File: src/rtl/jtframe_dcrm.sv
// DC-removal high-pass filter: subtracts a leaky running mean (time constant 2^DW samples)
// from each strobed input sample and saturates the result back to SW bits.
module jtframe_dcrm #(
    parameter int SW           = 8,
    parameter int DW           = 10,
    parameter int SIGNED_INPUT = 0
) (
    input  logic                 clk,
    input  logic                 rst_n,
    input  logic                 sample,
    input  logic [SW-1:0]        din,
    output logic signed [SW-1:0] dout,
    output logic                 clip
);
    localparam int unsigned AW = SW + DW + 2;   // accumulator: DC estimate scaled by 2^DW
    localparam int unsigned MW = AW - DW;       // integer part of the estimate

    localparam logic signed [AW-1:0] SAT_HI = AW'((1 << (SW - 1)) - 1);
    localparam logic signed [AW-1:0] SAT_LO = ~SAT_HI;

    logic signed [AW-1:0] acc;
    logic signed [AW-1:0] acc_nxt;
    logic signed [SW:0]   x;
    logic signed [MW-1:0] mean;
    logic signed [AW-1:0] x_ext;
    logic signed [AW-1:0] mean_ext;
    logic signed [AW-1:0] diff;
    logic signed [SW-1:0] sat_c;
    logic                 sat_hit_c;

    // Input to signed SW+1-bit: offset-binary recentres by flipping the MSB
    generate
        if (SIGNED_INPUT != 0) begin : g_signed_in
            assign x = {din[SW-1], din};
        end else begin : g_offset_in
            assign x = {~din[SW-1], ~din[SW-1], din[SW-2:0]};
        end
    endgenerate

    // Filter arithmetic at full accumulator width; mean is floor(acc / 2^DW)
    always_comb begin
        mean     = MW'(acc >>> DW);
        x_ext    = AW'(x);
        mean_ext = AW'(mean);
        diff     = x_ext - mean_ext;
        acc_nxt  = acc + diff;
    end

    // Saturate x - mean to the SW-bit signed range
    always_comb begin
        sat_c     = diff[SW-1:0];
        sat_hit_c = 1'b0;
        if (diff > SAT_HI) begin
            sat_c     = SAT_HI[SW-1:0];
            sat_hit_c = 1'b1;
        end else if (diff < SAT_LO) begin
            sat_c     = SAT_LO[SW-1:0];
            sat_hit_c = 1'b1;
        end
    end

    // State advances only on the sample strobe; reset clears everything at once
    always_ff @(posedge clk or negedge rst_n) begin
        if (!rst_n) begin
            acc  <= '0;
            dout <= '0;
            clip <= 1'b0;
        end else if (sample) begin
            acc  <= acc_nxt;
            dout <= sat_c;
            clip <= sat_hit_c;
        end
    end

endmodule

File: config.mk
export PLATFORM = ihp-sg13g2
export DESIGN_NAME = jtframe_dcrm
export DESIGN_NICKNAME = d
export VERILOG_FILES = /design/src/rtl/jtframe_dcrm.sv
export SDC_FILE = /design/constraint.sdc
export NUM_CORES = 1
export LEC_CHECK = 0
export ABC_CLOCK_PERIOD_IN_PS = 2200
export BUFFER_PORTS_ARGS = -buffer_cell sg13g2_buf_2
export CORE_MARGIN = 25
export CORE_UTILIZATION = 30
export CTS_BUF_LIST = sg13g2_buf_4 sg13g2_buf_8
export CTS_CLUSTER_SIZE = 6
export DETAILED_ROUTE_END_ITERATION = 8
export GPL_ROUTABILITY_DRIVEN = 0
export SLEW_MARGIN = 30
export SYNTH_ARGS = -nofsm -noshare
export SYNTH_HDL_FRONTEND = slang
export SYNTH_SLANG_ARGS = --single-unit
File: constraint.sdc
create_clock -name clk -period 2.2 [get_ports clk]
set_input_delay 0.11 -clock clk [delete_from_list [all_inputs] [get_ports clk]]
set_output_delay 0.11 -clock clk [all_outputs]
set_load 0.01 [all_outputs]
======== Yosys cells after proc, flatten, opt, wreduce, memory -nomap -nowiden ========
Index checks and enable logic that the tools add are counted.
storage, ports and cells
  bits in registers ....................... 29
  logic and storage cells ................. 12
operators by class
  $add $sub $neg .......................... 2
  magnitude comparators ................... 2
  muxes and demuxes ....................... 4
  bitwise logic cells ..................... 1
operators by type and width
  operator             count
  $add 20x11->20       1
  $mux 8               2
  $gt 11x8->1 const B  1
  $lt 11x8->1 const B  1
  $sub 8x10->11        1
  $mux 1               2
  $not 1->1            1

======== Depth between registers and ports, before layout ========
Gate-level depths: netlist (run 1).
  depth after elaboration ................. 5
  mapped depth ............................ 16

======== Least setup slack after synthesis (run 1) ========
OpenSTA, ideal clock, no wires.
  path type ............................... reg-to-reg
  start point ............................. register acc[10]
  end point ............................... register acc[16]
  arrival time ............................ 2,129 ps
  data required time ...................... 2,076 ps
  path slack .............................. -53 ps
  cell stages (with the launch flop) ...... 15
  buffers on the path ..................... 2
  path through ............................ dfrbpq_1 -> buf_8 -> nor2b_2 -> a21oi_2 -> a221oi_1 -> nand3_1 -> a21o_2 -> and4_2 -> nor4_2 -> or2_1 -> a221oi_1 -> buf_4 -> or4_1 -> a21oi_1 -> xor2_1
between the ends
  word-level cells in the longest chain between the ends .. 2
RTL lines
  what                    line  RTL
  start, declared         21    logic signed [AW-1:0] acc;
  start signal, assigned  69    acc <= acc_nxt;
  $sub 8x10->11           45    diff = x_ext - mean_ext;
  $add 20x11->20 (*)      46    acc_nxt = acc + diff;
Mark *: on every way between the ends. The rest lies on a longest branch, timed or not.
A chain may end at the register's enable or synchronous reset.

======== Worst setup path in the final report (run 1) ========
  start point ............................. register acc[10]
  end point ............................... register acc[12]
Same word-level chain as after synthesis.

==> results of run 1 <==
==> area by class of cell <==
type / instances / area [um^2] / area share
clock inverter: 3 / 16.3 / 0.00317
timing repair buffer: 99 / 836 / 0.162
sequential: 29 / 1420 / 0.276
inverter: 16 / 88.9 / 0.0172
clock buffer: 9 / 131 / 0.0253
multi-input combinational: 255 / 2660 / 0.516
==> registers in the layout, summed over array words and instances, names as in the netlist <==
register  count
acc          20
clip          1
dout          8
==> synthesized netlist by cell type, types with 2 or more instances <==
library cell / n / share of area
nor2b_2: 2 / 0.0059
nor3_1: 13 / 0.027
a21oi_2: 2 / 0.0067
nor2_1: 32 / 0.054
and3_1: 7 / 0.021
xor2_1: 11 / 0.037
nand2b_1: 11 / 0.023
xnor2_1: 24 / 0.081
nor2b_1: 8 / 0.017
or2_1: 4 / 0.0084
nor4_1: 3 / 0.0076
o21ai_1: 30 / 0.063
or4_1: 4 / 0.013
and2_1: 6 / 0.013
buf_1: 11 / 0.019
dfrbpq_1: 29 / 0.33
nand2_1: 30 / 0.051
a22oi_1: 3 / 0.0075
nand3b_1: 3 / 0.0088
nand3_1: 7 / 0.015
a21o_1: 7 / 0.021
nor3_2: 2 / 0.0076
inv_1: 15 / 0.019
or3_1: 4 / 0.012
nand4_1: 3 / 0.0076
a221oi_1: 8 / 0.027
buf_4: 2 / 0.0067
a21oi_1: 26 / 0.055
buf_8: 3 / 0.016
==> kinds of logic after synthesis <==
kind of cell | Yosys count | synth area share
compound gates | 77 | 0.183
xor+xnor | 35 | 0.118
buf+inv | 32 | 0.0623
flops | 29 | 0.330
mux | 1 | 0.00421
simple gates | 142 | 0.303
==> critical path, cell delays in order, from the launching register on <==
cell and delay, ns:
dfrbpq_1 0.18, nor2b_2 0.12, a21oi_2 0.08, a221oi_1 0.24
buf_2 0.15, buf_1 0.07, a21oi_1 0.10, o21ai_1 0.12
o21ai_1 0.11, o21ai_1 0.11, and3_1 0.17, a221oi_1 0.09
buf_2 0.12, buf_4 0.10, buf_1 0.07, or3_1 0.16
a21oi_2 0.08, xor2_1 0.11
==> through the flow <==
stage,TNS (ns),utilization,total power [W]
3_3_place_gp,0,0.339,0.00243
2_1_floorplan,-0.0119,-,0.00220
5_1_grt,-1.98,0.370,0.00328
6_report,-0.578,0.370,0.00305
3_5_place_dp,-0.201,0.339,0.00248
4_1_cts,-0.168,0.359,0.00289
==> how the worst max path moves through the flow <==
stage            start       to  cells past startpoint
2_1_floorplan  acc[10]  acc[16]                     15
3_3_place_gp    din[1]  acc[12]                     16
3_5_place_dp   acc[12]  acc[19]                     15
4_1_cts        acc[11]  acc[12]                     15
5_1_grt        acc[10]  acc[17]                     16
6_report       acc[10]  acc[12]                     17
==> power breakdown <==
group	internal, W	switching, W	total [W]
Clock	0.000153	0.000143	0.000297
Sequential	0.000962	0.0000918	0.00105
Combinational	0.000860	0.000835	0.00169
==> what timing repair did <==
| action | 4_1_cts | 5_1_grt |
|---|---|---|
| setup buffers | 14 | 11 |
| hold buffers | 0 | 0 |
| setup endpoints to repair | 10 | 18 |
| gates resized for setup | 3 | 12 |
| pin swaps | 11 | 19 |
==> layer usage <==
| layer | routed length [um] | vias to the layer above | share of wire | GRT usage |
|---|---|---|---|---|
| Metal5 | 3 | - | 0.00034 | 0 |
| Metal4 | 336 | 2 | 0.038 | 0.000784 |
| Metal3 | 3810 | 62 | 0.43 | 0.0651 |
| Metal2 | 4750 | 1108 | 0.53 | 0.110 |
| Metal1 | - | 1302 | - | - |
==> flow_metrics.py, run 1 <==
metrics = {
    "logic_synthesis": {
        "synth_seq_cells": 29,
        "ys.warnings.count": 1,
        "syn_area_um2": 4310,
        "avgSynthCellArea_um2": 13.6,
        "synthDistinctLibCells": 35,
        "postSynthCellCount": 316,
        "yosysSeqAreaShare": 0.330,
        "ys.flop_type": "dfrbpq_1",
        "syn_nets": 327,
    },
    "timing": {
        "setup_ws_ns": -0.100,
        "period_share": 1.05,
        "final_max_slew_viol_count": 0,
        "setup_violations": 9,
        "holdWs_ns": 0.136,
        "tightest_slew_ns": 0.270,
        "fmax_mhz": 435,
        "drv_fanout": 0,
        "finalHoldViolations": 0,
        "fin_skew_ns": 0.00867,
        "rsz0062_at_grt": "true",
        "fin_crit_ns": 2.30,
        "relSlewSlack": 0.892,
    },
    "setup_path": {
        "cp_max_fo": 7,
        "r2r_start": "acc[10]",
        "critPathKind": "flop to flop",
        "end_kind": "flop",
        "r2r_cells": 17,
        "worst_ep_required_time_ns": 2.29,
        "cp-start-kind": "flop",
        "worstReg2RegEnd": "acc[12]",
        "reg2reg_slack_ns": -0.10,
        "cp.arrival_ns": 2.40,
    },
    "routing": {
        "ant_nets": 0,
        "dr.pass1.iters": 4,
        "wirelength_mm": 8.90,
        "initialDrtViolationCount": 152,
        "via_per_inst": 6.02,
        "num_vias": 2474,
        "drc": 0,
        "wire_per_inst_um": 21.7,
    },
    "placed_design": {
        "dp.final_hpwl_mm": 6.75,
        "portBuffers": 19,
        "placed_area_um2": 4720,
        "dp_cells": 374,
        "pre_cts_slack_ns": -0.0701,
    },
    "finish": {
        "diodes": 0,
        "stdcell_area_um2": 5160,
        "layout.cells.non_filler": 411,
        "fill_cells": 909,
        "final_cell_mix": "69 x buf_1, 31 x nor2_1, 30 x o21ai_1, 30 x nand2_1, 28 x dfrbpq_1",
        "syn2layout_area_growth_pct": 19.7,
        "finalNetCount": 421,
        "final_layout_size_suffix_gt1_frac": 0.141,
        "final_common_cell": "buf_1",
    },
    "pwr": {
        "pwr_density_cell_nw_per_um2": 591,
        "power.leakage_nw": 572,
        "peakVddDrop_mv": 12.9,
    },
    "cts": {
        "cts.sinks": 29,
        "cts-root-buf": "buf_4",
        "htreeDepth": 3,
        "cts_buffer_depth": 2,
        "path_clk_slew_ns": 0.04,
        "tritoncts": "built",
        "numCtsBuffers": 9,
        "clock_latency_ns": 0.23,
    },
    "die": {
        "initial_utilization": 0.309,
        "fp.dieArea_um2": 28900,
        "num_rows": 31,
        "fp.coreArea_um2": 13900,
        "num_io_pins": 20,
        "tapCellCount": 0,
        "die_y_um": 170,
        "die_w_um": 170,
    },
    "global_route": {
        "grt_max_degree": 9,
        "grt_pass1_vias": 2397,
        "antenna_found_initial": 0,
        "grt_pass1_wl_mm": 14.2,
        "grt-ovfl-total": 0,
        "grt_usage": 0.0427,
    },
    "min_path": {
        "hold_class": "input port to async pin",
    },
    "run": {
        "drv_cap": 0,
    },
    "run_status": {
        "violations": "setup timing",
        "status": "finished with violations",
    },
}
Note: power is estimated with default switching activity, not from simulation.
==> run 2, diff against run 1 <==
- CELL_PAD_IN_SITES_DETAIL_PLACEMENT: not set -> 1
- CELL_PAD_IN_SITES_GLOBAL_PLACEMENT: not set -> 2
- PLACE_DENSITY_LB_ADDON: not set -> 0.1
==> flow_metrics.py, run 2 (synthesized netlist as in run 1, its figures left out) <==
metrics = {
    "cts": {
        "cts_buffer_depth": 2,
        "cts_hold_buffers": 0,
        "path_clk_slew_ns": 0.04,
        "numCtsBuffers": 9,
        "clock_latency_ns": 0.22,
        "cts.sinks": 29,
        "tritoncts": "built",
        "cts-root-buf": "buf_4",
        "htreeDepth": 3,
    },
    "setup_path": {
        "worst_ep_required_time_ns": 2.30,
        "cp-start-kind": "flop",
        "path_common_cell": "buf_2",
        "cp_max_fo": 8,
        "worstReg2RegEnd": "acc[16]",
        "r2r_start": "acc[10]",
        "worstPathCellList": "nor2b_2 > a21oi_2 > a221oi_1 > buf_2 > nand3_1 > buf_2 > a21o_2 > and4_2 > nor4_2 > or2_1 > a221oi_1 > buf_2 > buf_8 > or4_1 > a21oi_2 > xor2_1",
        "cp.arrival_ns": 2.43,
        "cp_slowest_cell": "a221oi_1",
        "end_kind": "flop",
        "reg2reg_slack_ns": -0.13,
        "critPathKind": "flop to flop",
        "r2r_cells": 16,
        "cp_slowest_stage_delay_ns": 0.20,
    },
    "finish": {
        "largest_reg_flops": 20,
        "finalNetCount": 445,
        "syn2layout_area_growth_pct": 25.2,
        "largest-register": "acc",
        "final_cell_mix": "88 x buf_1, 30 x o21ai_1, 30 x nor2_1, 30 x nand2_1",
        "final_common_cell": "buf_1",
        "diodes": 0,
        "fill_cells": 1054,
        "multi_input_area_um2": 2700,
        "seq_area_um2": 1420,
        "final_layout_size_suffix_gt1_frac": 0.161,
        "layout.cells.non_filler": 435,
        "stdcell_area_um2": 5400,
        "largestRegisters": "acc x20, dout x8, clip x1",
    },
    "pwr": {
        "pwr_density_cell_nw_per_um2": 580,
        "p_int_w": 0.00203,
        "pwr-share-seq": 0.336,
        "power.leakage_nw": 517,
        "swShare": 0.352,
        "switchingPower_w": 0.00110,
        "peakVddDrop_mv": 6.90,
        "combPwrFrac": 0.573,
        "clockPowerShare": 0.091,
    },
    "placed_design": {
        "portBuffers": 19,
        "pre_cts_slack_ns": -0.232,
        "dp_cells": 410,
        "placed_area_um2": 5010,
        "dp.final_hpwl_mm": 7.93,
    },
    "global_route": {
        "antenna_found_initial": 0,
        "grt_pass1_wl_mm": 16.3,
        "grt-ovfl-total": 0,
        "grt_pass1_vias": 2752,
        "grt_usage": 0.0484,
        "grt_max_degree": 9,
    },
    "min_path": {
        "hold_class": "input port to async pin",
    },
    "timing": {
        "drv_fanout": 0,
        "fin_crit_ns": 2.33,
        "period_share": 1.06,
        "relSlewSlack": 0.895,
        "rsz0062_at_grt": "true",
        "holdWs_ns": 0.0740,
        "setup_violations": 10,
        "setup_ws_ns": -0.133,
        "fin_skew_ns": 0.00568,
        "setup_tns_ns": -1.05,
        "tightest_slew_ns": 0.264,
        "final_max_slew_viol_count": 0,
        "fmax_mhz": 429,
        "finalHoldViolations": 0,
    },
    "die": {
        "tapCellCount": 0,
        "fp.coreArea_um2": 13900,
        "num_rows": 31,
        "fp.dieArea_um2": 28900,
        "initial_utilization": 0.309,
        "num_io_pins": 20,
        "die_w_um": 170,
        "die_y_um": 170,
    },
    "routing": {
        "wire_per_inst_um": 22.5,
        "ant_nets": 0,
        "dr.pass1.iters": 4,
        "wirelength_mm": 9.81,
        "wl_metal2_mm": 5.51,
        "drc": 0,
        "wl_metal4_um": 127,
        "route.metal3.wl_mm": 4.17,
        "via_per_inst": 5.71,
        "num_vias": 2484,
        "initialDrtViolationCount": 104,
    },
    "run_status": {
        "violations": "setup timing",
        "status": "finished with violations",
    },
    "run": {
        "drv_cap": 0,
    },
}
[run 2: cell types whose count changed in the layout (fill, tap and decap cells not counted)]
cell	delta
buf_2	+3
a21oi_2	+5
a21oi_1	-5
nand2b_1	-1
nor2_1	-1
nand2b_2	+1
nor2_2	+1
buf_4	+1
buf_1	+19
buf_8	+1
[run 2: worst max-delay path: cells and delay by family, from the launching register on]
family	cells	cell delay (ns)
xor+xnor	1	0.11
buf+inv	4	0.49
compound gates	5	0.58
simple gates	6	0.87
flops	1	0.18
[run 2: how the worst max path moves through the flow]
| stage | startpoint | endpoint | slack (ns) | cells past startpoint |
|---|---|---|---|---|
| finish | acc[10] | acc[16] | -0.13 | 16 |
| global route | acc[10] | acc[14] | -0.30 | 16 |
| CTS | acc[12] | acc[15] | -0.04 | 16 |
| detailed placement | acc[12] | acc[19] | -0.23 | 15 |
| global placement | acc[12] | acc[11] | -0.13 | 14 |
| floorplan | acc[10] | acc[16] | -0.006 | 15 |
[run 2: routing by layer]
layer / global-route usage / vias to the layer above / share of wire
Metal5: 0 / - / 0
Metal4: 0 / 0 / 0.013
Metal3: 0.0752 / 32 / 0.42
Metal2: 0.124 / 1102 / 0.56
Metal1: - / 1350 / -
[run 2: repair_timing]
action,CTS,global route
setup buffers,12,8
gates cloned,0,0
pin swaps,20,19
endpoints found under the setup margin,10,21
gates resized for setup,15,14
[run 2: final cells by class]
type	instances	share of cell area
sequential	29	0.264
inverter	16	0.0165
multi-input combinational	255	0.500
clock inverter	3	0.00303
timing repair buffer	123	0.193
clock buffer	9	0.0242
[run 2: stage by stage]
step | util | total power (W)
floorplan | - | 0.00220
global placement | 0.359 | 0.00262
detailed placement | 0.359 | 0.00265
CTS | 0.382 | 0.00310
global route | 0.387 | 0.00340
finish | 0.387 | 0.00313
[run 2: power groups by stage]
stage / combinational, W / sequential, W / clock, W
after detailed placement: 0.00159 / 0.00106 / 0
after global routing: 0.00201 / 0.00107 / 0.000320
after global placement: 0.00157 / 0.00106 / 0
after floorplan: 0.00116 / 0.00104 / 0
after CTS: 0.00175 / 0.00105 / 0.000294
final: 0.00179 / 0.00105 / 0.000286
==> run 3, diff against run 2 <==
- MAX_ROUTING_LAYER: not set -> Metal4
==> flow_metrics.py, run 3 (synthesized netlist as in run 1, its figures left out) <==
metrics = {
    "finish": {
        "seq_area_um2": 1420,
        "largest_reg_flops": 20,
        "diodes": 0,
        "final_common_cell": "buf_1",
        "stdcell_area_um2": 5410,
        "final_cell_mix": "89 x buf_1, 30 x o21ai_1, 30 x nor2_1, 30 x nand2_1, 29 x buf_2",
        "finalNetCount": 447,
        "largest-register": "acc",
        "syn2layout_area_growth_pct": 25.6,
        "layout.cells.non_filler": 437,
        "final_layout_size_suffix_gt1_frac": 0.162,
        "finalCoreUtilization": 0.388,
        "fill_cells": 1053,
        "largestRegisters": "acc x20, dout x8, clip x1",
        "multi_input_area_um2": 2700,
    },
    "timing": {
        "fin_skew_ns": 0.00533,
        "relSlewSlack": 0.894,
        "fin_crit_ns": 2.34,
        "drv_fanout": 0,
        "finalHoldViolations": 0,
        "setup_violations": 10,
        "setup_ws_ns": -0.138,
        "setup_tns_ns": -1.11,
        "final_max_slew_viol_count": 0,
        "period_share": 1.06,
        "rsz0062_at_grt": "true",
        "fmax_mhz": 428,
        "tightest_slew_ns": 0.266,
    },
    "placed_design": {
        "portBuffers": 19,
        "dp_cells": 410,
        "placed_area_um2": 5010,
        "pre_cts_slack_ns": -0.232,
        "dp.final_hpwl_mm": 7.93,
    },
    "routing": {
        "ant_nets": 0,
        "via_per_inst": 5.65,
        "num_vias": 2469,
        "dr.pass1.iters": 8,
        "initialDrtViolationCount": 84,
        "wirelength_mm": 9.84,
        "wire_per_inst_um": 22.5,
        "drc": 0,
    },
    "die": {
        "fp.dieArea_um2": 28900,
        "tapCellCount": 0,
        "num_io_pins": 20,
        "die_y_um": 170,
        "num_rows": 31,
        "fp.coreArea_um2": 13900,
        "die_w_um": 170,
        "initial_utilization": 0.309,
    },
    "setup_path": {
        "cp_slowest_cell": "a221oi_1",
        "worstPathCellList": "nor2b_2 > a21oi_2 > a221oi_1 > buf_2 > nand3_1 > buf_2 > a21o_2 > and4_2 > nor4_2 > or2_1 > a221oi_1 > buf_2 > buf_8 > or4_1 > a21oi_2 > xnor2_1",
        "endpoint": "acc[15]",
        "critPathTopFamily": "simple AND/OR/NAND/NOR gates",
        "worst_ep_required_time_ns": 2.29,
        "cp_slowest_stage_delay_ns": 0.20,
        "worstReg2RegEnd": "acc[15]",
        "critical_path_buf_inv_count": 4,
        "r2r_cells": 16,
        "end_kind": "flop",
        "r2r_start": "acc[10]",
        "cp.arrival_ns": 2.43,
        "critPathKind": "flop to flop",
        "path_common_cell": "buf_2",
        "crit_path_start": "acc[10]",
        "cp_max_fo": 8,
        "reg2reg_slack_ns": -0.14,
        "cp-start-kind": "flop",
        "cp.depth": 16,
    },
    "pwr": {
        "power.leakage_nw": 515,
        "pwr_density_cell_nw_per_um2": 583,
        "peakVddDrop_mv": 6.80,
    },
    "min_path": {
        "hold_class": "input port to async pin",
    },
    "global_route": {
        "antenna_found_initial": 0,
        "grt-ovfl-total": 0,
        "grt_pass1_wl_mm": 16.3,
        "grt_max_degree": 9,
        "grt_usage": 0.0672,
        "grt_pass1_vias": 2759,
    },
    "cts": {
        "numCtsBuffers": 9,
        "cts_hold_buffers": 0,
        "cts.sinks": 29,
        "htreeDepth": 3,
        "cts-root-buf": "buf_4",
        "path_clk_slew_ns": 0.04,
        "tritoncts": "built",
        "clock_latency_ns": 0.22,
        "cts_buffer_depth": 2,
    },
    "run_status": {
        "status": "finished with violations",
        "violations": "setup timing",
    },
    "run": {
        "drv_cap": 0,
    },
}
==> run 3: cell types whose count changed in the layout (fill, tap and decap cells not counted), sizes merged <==
cell / delta
buf: +2
==> run 3: worst min path at each step <==
stage | to | cells past startpoint
after CTS | dout[1] | 1
after global routing | dout[0] | 1
after global placement | acc[2] | 1
after floorplan | acc[0] | 0
after detailed placement | acc[3] | 1
final | dout[0] | 1
==> run 3: worst register-to-register path, stage delays in order, from the launching register on <==
cell      delay [ns]
dfrbpq_1        0.18
nor2b_2         0.12
a21oi_2         0.08
a221oi_1        0.20
buf_2           0.15
nand3_1         0.11
buf_2           0.12
a21o_2          0.14
and4_2          0.11
nor4_2          0.20
or2_1           0.15
a221oi_1        0.08
buf_2           0.13
buf_8           0.09
or4_1           0.18
a21oi_2         0.08
xnor2_1         0.10
==> run 3: layout make-up <==
type / instances / share of cell area
inverters: 16 / 0.0164
clock inverters: 3 / 0.00302
repair buffers: 125 / 0.195
flip-flops and latches: 29 / 0.263
clock buffers: 9 / 0.0241
multi-input cells: 255 / 0.499
==> run 3: stage by stage <==
step | hold slack (ns) | power [W]
2_1_floorplan | 0.207 | 0.00220
3_3_place_gp | 0.272 | 0.00262
3_5_place_dp | 0.276 | 0.00265
4_1_cts | 0.0680 | 0.00310
5_1_grt | 0.0572 | 0.00342
6_report | 0.0732 | 0.00316
==> run 3: power by group <==
| group | internal (W) | switching (W) |
|---|---|---|
| Clock | 0.000153 | 0.000133 |
| Combinational | 0.000932 | 0.000887 |
| Sequential | 0.000962 | 0.0000895 |
==> run 3: timing repair <==
action                                  4_1_cts  5_1_grt
gates resized for setup                      15       14
setup buffers                                12       10
endpoints found under the setup margin       10       21
gates cloned                                  0        0
pin swaps                                    20       23
endpoints found under the hold margin         0        0
==> run 3: layer usage <==
layer   wire, um  global-route usage  vias up
Metal3      4180              0.0752       34
Metal1         -                   -     1352
Metal4       184                   0        0
Metal2      5480               0.124     1083
Metal5         0                   -        -
